[config.mk]
export PLATFORM = ihp-sg13g2
export DESIGN_NAME = shift_rotate_seq
export DESIGN_NICKNAME = d
export VERILOG_FILES = /design/src/rtl/shift_rotate_seq.sv
export SDC_FILE = /design/constraint.sdc
export NUM_CORES = 1
export LEC_CHECK = 0
export ABC_AREA = 1
export BUFFER_PORTS_ARGS = -buffer_cell sg13g2_buf_2
export CAP_MARGIN = 5
export CORE_ASPECT_RATIO = 1.75
export CORE_MARGIN = 25
export CORE_UTILIZATION = 45
export CTS_CLUSTER_SIZE = 4
export DETAILED_ROUTE_END_ITERATION = 12
export GPL_ROUTABILITY_DRIVEN = 1
export PLACE_DENSITY_LB_ADDON = 0.25
export SLEW_MARGIN = 20
export SYNTH_ARGS = -nofsm -noshare
export SYNTH_HDL_FRONTEND = slang
export SYNTH_SLANG_ARGS = --single-unit
[constraint.sdc]
create_clock -name clk -period 1.24 [get_ports clk]
set_input_delay 0.124 -clock clk [delete_from_list [all_inputs] [get_ports clk]]
set_output_delay 0.124 -clock clk [all_outputs]
set_load 0.005 [all_outputs]
[src/rtl/shift_rotate_seq.sv]
// Multi-cycle shift/rotate engine: one bit position per clock, valid/ready on both sides.
// Same 3-bit opcode set as the combinational shift unit, plus an explicit amount.
module shift_rotate_seq #(
  parameter int WIDTH = 8,
  parameter int AMT_W = 3
) (
  input  logic             clk,
  input  logic             rst,
  input  logic             in_valid,
  output logic             in_ready,
  input  logic [WIDTH-1:0] data_in,
  input  logic [2:0]       op,
  input  logic [AMT_W-1:0] amount,
  output logic             out_valid,
  input  logic             out_ready,
  output logic [WIDTH-1:0] result,
  output logic             busy
);

  // Handshake rule on both ports: a transfer happens on a rising edge where valid and
  // ready are both high; valid holds its payload stable until that edge.
  typedef enum logic [1:0] {IDLE, SHIFT, DONE} state_t;

  state_t           state;
  logic [WIDTH-1:0] work;
  logic [2:0]       op_q;
  logic [AMT_W-1:0] count;
  logic [WIDTH-1:0] next_work;

  function automatic logic [WIDTH-1:0] step1(input logic [2:0] o, input logic [WIDTH-1:0] v);
    case (o)
      3'b001, 3'b011: step1 = {v[WIDTH-2:0], 1'b0};
      3'b010:         step1 = {1'b0, v[WIDTH-1:1]};
      3'b100:         step1 = {v[WIDTH-1], v[WIDTH-1:1]};
      3'b101:         step1 = {v[WIDTH-2:0], v[WIDTH-1]};
      3'b110:         step1 = {v[0], v[WIDTH-1:1]};
      default:        step1 = v;
    endcase
  endfunction

  assign next_work = step1(op_q, work);
  assign in_ready  = (state == IDLE) && !rst;
  assign busy      = (state != IDLE);

  always_ff @(posedge clk) begin
    if (rst) begin
      state     <= IDLE;
      result    <= '0;
      out_valid <= 1'b0;
      count     <= '0;
      work      <= '0;
      op_q      <= '0;
    end else begin
      case (state)
        IDLE: begin
          if (in_valid) begin
            op_q <= op;
            // Pass, clear and zero-distance requests need no shifting steps.
            if (op == 3'b000 || op == 3'b111 || amount == '0) begin
              result    <= (op == 3'b111) ? '0 : data_in;
              out_valid <= 1'b1;
              state     <= DONE;
            end else begin
              work  <= data_in;
              count <= amount;
              state <= SHIFT;
            end
          end
        end
        SHIFT: begin
          work  <= next_work;
          count <= count - AMT_W'(1);
          if (count == AMT_W'(1)) begin
            result    <= next_work;
            out_valid <= 1'b1;
            state     <= DONE;
          end
        end
        DONE: begin
          if (out_ready) begin
            out_valid <= 1'b0;
            state     <= IDLE;
          end
        end
        default: state <= IDLE;
      endcase
    end
  end

endmodule
==> results of run 1 <==
-- cell usage after synthesis --
cell type and instances:
inv_4 1, a21oi_2 1, tiehi 1, a22oi_1 1
dfrbpq_1 25, buf_8 1, buf_2 1, buf_1 1
nor4_1 1, o21ai_1 9, inv_2 3, nand3_1 21
nand4_1 1, buf_4 4, inv_1 19, nand2_1 67
nand2b_1 13, nand2_2 1, nor3_1 4, nor2_1 68
nor2b_1 3, a21oi_1 15, xnor2_1 1, nor2_2 3
-- state kept, by name (all words and copies together), names as in the netlist --
| register | cells |
|---|---|
| out_valid | 1 |
| state | 2 |
| work | 8 |
| count | 3 |
| op_q | 3 |
| result | 8 |
-- power groups by stage --
stage	clock network [uW]	logic [uW]	registers [uW]
2_1_floorplan	0	598	1410
3_3_place_gp	0	833	1420
3_5_place_dp	0	839	1430
4_1_cts	359	843	1410
5_1_grt	390	975	1430
6_report	341	858	1410
-- layout make-up --
cell class	instances	area share
flip-flops and latches	25	0.3310
tie cells	25	0.04904
clock inverters	3	0.004414
repair buffers	46	0.1054
clock buffers	5	0.01962
inverters	23	0.03678
multi-input cells	209	0.4537
-- metrics by stage --
stage | worst slack [ps] | utilization
after global routing | 1.259 | 0.5602
after floorplan | 311.0 | -
after detailed placement | 126.1 | 0.5426
after global placement | 140.7 | 0.5426
after CTS | 102.1 | 0.5560
final | 123.8 | 0.5602
-- final timing paths --
check / from / endpoint / slack, ps
setup / recovery: state[0]$_SDFFE_PP0P_ / result[1]$_SDFFE_PP0P_ / 120
hold reg to reg: out_valid$_SDFFE_PP0P_ / out_valid$_SDFFE_PP0P_ / 290
hold / removal: rst / count[2]$_SDFFE_PP0P_ / 120
setup reg to reg: state[0]$_SDFFE_PP0P_ / result[1]$_SDFFE_PP0P_ / 120
-- what timing repair did --
| action | CTS | global route |
|---|---|---|
| setup endpoints to repair | 0 | 10 |
| setup buffers | 0 | 3 |
| resized for setup | 0 | 1 |
-- cell families after synthesis --
logic type,share of synthesized area
and+or+nand+nor,0.4512
other,0.002311
buffers and inverters,0.07452
DFF,0.3900
AOI/OAI and AO/OA,0.07740
xor gates and xnor gates,0.004622
-- routing by layer --
layer | vias up | GRT usage
Metal2 | 717 | 0.1559
Metal3 | 58 | 0.06294
Metal1 | 966 | -
Metal5 | - | 0
Metal4 | 0 | 0
==> out/qor.txt, run 1 <==
Post-synth top area share -> 0.3900
Number of cells on the worst reg-to-reg path -> 8
Clock-pin transition on the worst setup and hold timing paths -> 50 ps
Yosys warning count -> 1
Max-fanout violation count -> 0
Sink Count -> 25
Floorplan die height -> 160.5 um
Global-route wire length before repair -> 10.28 mm
Largest cells by area after synthesis -> dfrbpq_1, nor2_1, nand2_1
Status -> completed
Inserted Diodes -> 0
Wire length on Metal3 -> 2.160 mm
Post-CTS Hold Buffers -> 0
Sequential fraction of the synthesis area -> 0.3900
Worst hold path type -> in -> reg
Share of total power in sequential cells -> 0.540
Register area -> 1225 um2
Number of antenna violations at the first check in global routing -> 0
DR vias -> 1,741
Leakage Power -> 0.1882 uW
Residual DRC count -> 0
Count of boundary I/O pins -> 29
Max-Cap Viols -> 0
Clock tree from TritonCTS -> built
Largest vdd supply drop -> 6.382 mV
Clock root buffer -> buf_4
Post-detailed-route via-to-cell ratio -> 5.182
Placer congestion estimate -> 0.4791
Worst-case headroom to the max-slew limit -> 0.8815
Clock latency of the later-clocked register in the worst-skew pair -> 200 ps
Critical path class -> reg -> reg
Top sig layer -> Metal4
Gate Count Post-Synth -> 265
Placed Cells -> 325
Clock network fraction of design power -> 0.131
Number of buffers on the longest clock path -> 2
Fill cells -> 424
Slew at the pin with the worst max-slew slack -> 297.1 ps
Vias in the first global route -> 1,653
Number of standard cells in the layout, taps in and fillers out -> 336
Layout Cell Area excl Fill -> 3700 um2
Required @ worst endpoint -> 1320 ps
Full die area -> 18,160 um2
Synth-to-Final Area Change -> 17.79%
GR Overflow Total -> 0
Metal4 wirelength from detailed routing -> 296 um
Average footprint of a synthesized cell -> 11.85 um2
Most common library cell in the layout ignoring fill and taps -> nor2_1
Final clock skew -> 7.599 ps
TAP cells -> 0
Distinct cells, synth -> 24
Delay of the slowest cell on the worst path -> 240 ps
Starting DRT DRC Count -> 125
Hold Path Cell Cnt -> 2
Most frequent cells in the layout -> nor2_1, nand2_1, buf_2
Count of standard-cell rows -> 28
Cell internal power dissipation -> 1828 uW
WP data arrival -> 1190 ps
Number of buffers created by CTS -> 5
Largest net degree at the start of global routing -> 9
Netlist area before placement -> 3141 um2
Logic depth of the worst setup path including buffers -> 8
Tightest hold margin -> 120.6 ps
Count of pins over their slew limit -> 0
Total count of hold-check failures in the final report -> 0
Core region area -> 6604 um2
RSZ-0062 raised after global routing -> false
Critical Path Slowest Stage Cell -> dfrbpq_1
Multi-input gate area in the final layout -> 1678 um2
Tot Pwr -> 2607 uW
Net switching power -> 779.0 uW
Routed wire length -> 6.409 mm
Biggest fanout along the worst timing path -> 8
Areal power density over the cells -> 704.7 nW/um2
Avg WL per Cell -> 19.07 um
Peak Freq -> 895.9 MHz
Cell family contributing the most delay on the critical path -> simple AND/OR/NAND/NOR gates
Cell area after placement -> 3583 um2
Port Buffers -> 28
Final period demand of the worst path -> 1116 ps
Effective utilization at floorplan -> 0.4755
Number of optimization iterations in the first detailed-route pass -> 4
Kind of launch point of the worst setup path -> flip-flop
Detail Placement HPWL -> 5.369 mm
Die Wd -> 113.2 um
Count of state elements after synthesis -> 25
Setup TNS Final -> 0 ps
Sum of buffers and inverters on the critical path -> 3
Final Cycle Share -> 0.9001
Metal2 layer wirelength in the final routing -> 3.953 mm
Net switching fraction of the power -> 0.2988
Cell-by-cell listing of the critical path -> inv_1 > nor2_2 > inv_2 > buf_1 > nand3_1 > nand3_1 > nor2_1 > nor2_1
All-layer global routing usage -> 0.05224
Share of post-route cells with drive strength above 1 -> 0.1369
Yosys top cell by area -> dfrbpq_1
Part of the total power dissipated in combinational logic -> 0.329
Kind of capture point of the worst setup path -> flip-flop
Antenna viol nets, final -> 0
Final #Nets -> 353
CTS H-tree depth -> 2
Final setup violation count -> 0
(Power assumes the default switching activity.)
==> run 2, diff against run 1 <==
--- a/config.mk
+++ b/config.mk
@@ -10,11 +10,12 @@
 export CAP_MARGIN = 5
 export CORE_ASPECT_RATIO = 1.75
 export CORE_MARGIN = 25
-export CORE_UTILIZATION = 45
+export CORE_UTILIZATION = 31
 export CTS_CLUSTER_SIZE = 4
 export DETAILED_ROUTE_END_ITERATION = 12
 export GPL_ROUTABILITY_DRIVEN = 1
 export PLACE_DENSITY_LB_ADDON = 0.25
+export RECOVER_POWER = 50
 export SLEW_MARGIN = 20
 export SYNTH_ARGS = -nofsm -noshare
 export SYNTH_HDL_FRONTEND = slang
==> run 2 against run 1 <==
Via count is 3.3% higher; sequential power about the same; combinational power grew 1%; maximum frequency is 0.38% lower; critical path type unchanged; count of clock-buffer cells in the layout stayed put; worst setup slack worse by 4.2 ps; register-to-register slack about the same; utilization shrank 18 points; final area up 0.83%; routed wire length is 5.4% higher; die area is 27% higher; first-iteration DRC count decreased by 41%.
==> out/qor.txt, run 2 (synthesis results as in run 1) <==
Placer congestion estimate -> 0.4669
Peak Freq -> 892.5 MHz
Number of antenna violations at the first check in global routing -> 0
GR Overflow Total -> 0
Worst hold path type -> in -> reg
Die Wd -> 126.1 um
Critical path class -> reg -> reg
Worst path setup slack after routing -> 119.6 ps
Multi-input gate area in the final layout -> 1675 um2
Placement-stage worst setup slack -> 75.15 ps
Final #Nets -> 357
Total count of hold-check failures in the final report -> 0
Count of boundary I/O pins -> 29
Starting DRT DRC Count -> 74
Port Buffers -> 28
DR vias -> 1,799
CTS H-tree depth -> 2
Kind of capture point of the worst setup path -> flip-flop
Post-detailed-route via-to-cell ratio -> 5.291
Biggest registers after layout -> result x8, work x8
Required @ worst endpoint -> 1320 ps
Floorplan die height -> 183.2 um
Sink Count -> 25
WP data arrival -> 1200 ps
Most common library cell in the layout ignoring fill and taps -> nor2_1
Hold Path Cell Cnt -> 2
Final clock skew -> 6.239 ps
Setup TNS Final -> 0 ps
Effective utilization at floorplan -> 0.3243
Post-CTS Hold Buffers -> 0
Clock-pin transition on the worst setup and hold timing paths -> 50 ps
Source of the worst hold timing path -> rst
Biggest fanout along the worst timing path -> 7
Max-Cap Viols -> 0
Clock root buffer -> buf_4
Worst r2r dst -> result[7]$_SDFFE_PP0P_
Most frequent cells in the layout -> nor2_1, nand2_1, buf_1
Residual DRC count -> 0
Global-route wire length before repair -> 10.89 mm
Worst-case headroom to the max-slew limit -> 0.9100
Kind of launch point of the worst setup path -> flip-flop
Count of standard-cell rows -> 34
Clock tree from TritonCTS -> built
Worst flop-to-flop path startpoint -> state[0]$_SDFFE_PP0P_
Antenna viol nets, final -> 0
Areal power density over the cells -> 705.0 nW/um2
Metal2 layer wirelength in the final routing -> 4.243 mm
Final period demand of the worst path -> 1120 ps
Number of buffers created by CTS -> 5
Final setup violation count -> 0
Number of optimization iterations in the first detailed-route pass -> 4
Wire length on Metal3 -> 2.314 mm
Max-fanout violation count -> 0
Placed Cells -> 326
Number of cells on the worst reg-to-reg path -> 8
Detail Placement HPWL -> 5.653 mm
Status -> completed
Full die area -> 23,090 um2
Core region area -> 9685 um2
Leakage Power -> 0.3720 uW
Synth-to-Final Area Change -> 18.78%
Number of buffers on the longest clock path -> 2
Worst-case hold path end point -> count[0]$_SDFFE_PP0P_
Largest vdd supply drop -> 7.066 mV
Slew at the pin with the worst max-slew slack -> 225.6 ps
Inserted Diodes -> 0
Number of standard cells in the layout, taps in and fillers out -> 340
Largest net degree at the start of global routing -> 9
Routed wire length -> 6.756 mm
Reg2reg setup slack -> 120 ps
Fill cells -> 696
Layout Cell Area excl Fill -> 3730 um2
Count of pins over their slew limit -> 0
Vias in the first global route -> 1,724
Final Cycle Share -> 0.9035
TAP cells -> 0
Top sig layer -> Metal4
Clock latency of the later-clocked register in the worst-skew pair -> 200 ps
All-layer global routing usage -> 0.04296
Metal4 wirelength from detailed routing -> 198 um
Cell area after placement -> 3607 um2
Avg WL per Cell -> 19.87 um
Register area -> 1227 um2
Share of post-route cells with drive strength above 1 -> 0.1088
run 2: cell types whose count changed in the layout (fill, tap and decap cells not counted):
cell,change
buf_1,+13
buf_2,-11
buf_4,+1
buf_8,+1
dfrbpq_1,-1
dfrbpq_2,+1
nand2_1,+1
nand2_2,-1
run 2: worst max-delay path by stage:
stage | from | end | slack, ps | cells past startpoint
after global routing | state[0]$_SDFFE_PP0P_ | work[4]$_SDFFE_PP0P_ | -2 | 9
after CTS | state[0]$_SDFFE_PP0P_ | work[4]$_SDFFE_PP0P_ | 60 | 9
final | state[0]$_SDFFE_PP0P_ | result[7]$_SDFFE_PP0P_ | 120 | 8
after detailed placement | state[0]$_SDFFE_PP0P_ | work[4]$_SDFFE_PP0P_ | 80 | 9
after global placement | state[0]$_SDFFE_PP0P_ | work[4]$_SDFFE_PP0P_ | 90 | 9
after floorplan | count[0]$_SDFFE_PP0P_ | result[0]$_SDFFE_PP0P_ | 310 | 8
run 2: worst max-delay path, stage by stage (launching register included):
cell and delay, ps:
dfrbpq_1 230, inv_1 70, nor2_2 70, buf_1 90
a21oi_2 100, buf_1 180, nand3_1 110, nor2_1 110
nor2_1 60
run 2: timing repair:
item,4_1_cts,5_1_grt
setup buffers,0,6
endpoints found under the setup margin,0,10
gates resized for setup,0,2
run 2: layout make-up:
cell class	count	share of cell area
multi-input cells	209	0.4489
flip-flops and latches	25	0.3288
repair buffers	50	0.1133
tie cells	25	0.04864
inverters	23	0.03648
clock buffers	5	0.01946
clock inverters	3	0.004377
run 2: through the flow:
stage	util	hold WS [ps]	total power [uW]
6_report	0.3852	120.7	2630
5_1_grt	0.3852	125.6	2821
4_1_cts	0.3816	114.4	2643
3_5_place_dp	0.3724	287.8	2290
3_3_place_gp	0.3724	279.6	2288
2_1_floorplan	-	176.7	2004
run 2: routing by layer:
metal   global-route usage  vias up
Metal5                   0        -
Metal4                   0        0
Metal3             0.05236       50
Metal2              0.1283      775
Metal1                   -      974
run 2: where the power goes:
group	switching [uW]	total, uW	internal (uW)
sequential	83.6	1410	1330
combinational	519	869	350
clock	190	347	157
==> run 3, diff against run 2 <==
--- a/config.mk
+++ b/config.mk
@@ -14,8 +14,7 @@
 export CTS_CLUSTER_SIZE = 4
 export DETAILED_ROUTE_END_ITERATION = 12
 export GPL_ROUTABILITY_DRIVEN = 1
-export PLACE_DENSITY_LB_ADDON = 0.25
-export RECOVER_POWER = 50
+export HOLD_SLACK_MARGIN = 0.15
 export SLEW_MARGIN = 20
 export SYNTH_ARGS = -nofsm -noshare
 export SYNTH_HDL_FRONTEND = slang
==> run 3 against run 2 <==
Combinational power shrank 1%; sequential share of layout area is 0.43 points lower; count of clock-buffer cells in the layout unchanged; worst hold slack better by 69 ps; routed wire length decreased by 0.21%; final area increased by 1.2%; critical path type unchanged.
==> out/qor.txt, run 3 (synthesis results as in run 1) <==
Full die area -> 23,090 um2
Avg WL per Cell -> 19.83 um
Global-route wire length before repair -> 10.71 mm
Inserted Diodes -> 0
DR vias -> 1,795
CTS H-tree depth -> 2
Clock tree from TritonCTS -> built
Number of cells on the worst reg-to-reg path -> 8
Max-Cap Viols -> 0
Number of buffers on the longest clock path -> 2
Leakage Power -> 0.3705 uW
Clock-pin transition on the worst setup and hold timing paths -> 50 ps
Effective utilization at floorplan -> 0.3243
Hold Path Cell Cnt -> 3
Placement-stage worst setup slack -> 148.8 ps
Antenna viol nets, final -> 0
Worst-case headroom to the max-slew limit -> 0.8737
Layout Cell Area excl Fill -> 3774 um2
Count of standard-cell rows -> 34
Final #Nets -> 357
Biggest registers after layout -> result x8, work x8
Final period demand of the worst path -> 1105 ps
Share of post-route cells with drive strength above 1 -> 0.1294
Post-detailed-route via-to-cell ratio -> 5.279
Max-fanout violation count -> 0
Slew at the pin with the worst max-slew slack -> 316.6 ps
TAP cells -> 0
Start point of the critical path -> state[0]$_SDFFE_PP0P_
Final setup violation count -> 0
Core region area -> 9685 um2
Required @ worst endpoint -> 1320 ps
Count of boundary I/O pins -> 29
Placer congestion estimate -> 0.4717
Die Wd -> 126.1 um
RSZ-0062 raised after global routing -> false
Number of antenna violations at the first check in global routing -> 0
Critical path class -> reg -> reg
Most frequent cells in the layout -> nor2_1, nand2_1, buf_2
Vias in the first global route -> 1,649
Number of buffers created by CTS -> 5
WP data arrival -> 1190 ps
Sink Count -> 25
Detail Placement HPWL -> 5.602 mm
Residual DRC count -> 0
Post-layout utilization of the core -> 0.3897
Starting DRT DRC Count -> 126
Largest vdd supply drop -> 3.599 mV
Largest net degree at the start of global routing -> 9
Setup TNS Final -> 0 ps
Post-CTS setup buffer count -> 0
Synth-to-Final Area Change -> 20.16%
Count of pins over their slew limit -> 0
Total of cells resized after clock tree synthesis -> 0
Worst path setup slack after routing -> 134.6 ps
Clock root buffer -> buf_4
Most common library cell in the layout ignoring fill and taps -> nor2_1
Number of optimization iterations in the first detailed-route pass -> 4
Floorplan die height -> 183.2 um
Post-CTS Hold Buffers -> 4
Status -> completed
Total count of hold-check failures in the final report -> 0
Clock latency of the later-clocked register in the worst-skew pair -> 200 ps
Biggest fanout along the worst timing path -> 8
Termination of the worst setup path -> result[6]$_SDFFE_PP0P_
Kind of launch point of the worst setup path -> flip-flop
Peak Freq -> 904.7 MHz
Worst flop-to-flop path startpoint -> state[0]$_SDFFE_PP0P_
All-layer global routing usage -> 0.04209
Areal power density over the cells -> 694.3 nW/um2
Kind of capture point of the worst setup path -> flip-flop
Cell area after placement -> 3603 um2
Worst hold path type -> in -> reg
Tightest hold margin -> 189.8 ps
GR Overflow Total -> 0
Worst r2r dst -> result[6]$_SDFFE_PP0P_
Reg2reg setup slack -> 130 ps
Final Cycle Share -> 0.8914
Final clock skew -> 6.609 ps
Routed wire length -> 6.742 mm
Port Buffers -> 28
[run 3: changes by cell type in the layout (fill, tap and decap cells not counted)]
cell | previous run | this run
buf_2 | 20 | 29
dfrbpq_1 | 24 | 25
dlygate4sd3_1 | 0 | 5
buf_8 | 1 | 0
dfrbpq_2 | 1 | 0
buf_1 | 28 | 15
[run 3: worst min path at each step]
| stage | endpoint | from |
|---|---|---|
| 3_5_place_dp | count[2]$_SDFFE_PP0P_ | count[2]$_SDFFE_PP0P_ |
| 6_report | state[0]$_SDFFE_PP0P_ | in_valid |
| 3_3_place_gp | count[2]$_SDFFE_PP0P_ | count[2]$_SDFFE_PP0P_ |
| 2_1_floorplan | count[0]$_SDFFE_PP0P_ | rst |
| 4_1_cts | op_q[2]$_SDFFE_PP0P_ | op[2] |
| 5_1_grt | work[3]$_SDFFE_PP0P_ | data_in[3] |
[run 3: stage by stage]
step	std cells	power [uW]
floorplan	289	2004
global placement	327	2275
detailed placement	327	2283
CTS	339	2645
global route	340	2815
finish	340	2620
[run 3: report_power, final]
part / internal, uW / switching, uW
Combinational: 348 / 510
Sequential: 1330 / 82.6
Clock: 157 / 194
[run 3: routing by layer]
metal   wire length, um  up-vias  part of all wire  global-route usage
Metal1                -      972                 -                   -
Metal2             4225      773              0.63              0.1301
Metal3             2200       50              0.33             0.04692
Metal4              316        0             0.047            0.001200
Metal5                0        -                 0                   0
[run 3: final cells by class]
type / instances / area (um2)
clock buffer: 5 / 72.58
clock inverter: 3 / 16.33
fill: 687 / 5911
inverter: 23 / 136.1
multi-input combinational: 209 / 1675
sequential: 25 / 1225
tie: 25 / 181.4
timing repair buffer: 50 / 468.1
[run 3: worst max-delay path, cell delays in order (launching register included)]
cell and delay [ps]:
dfrbpq_1 240, inv_1 70, nor2_2 130, inv_2 90, buf_1 150, nand3_1 80
nand3_1 100, nor2_1 90, nor2_1 50
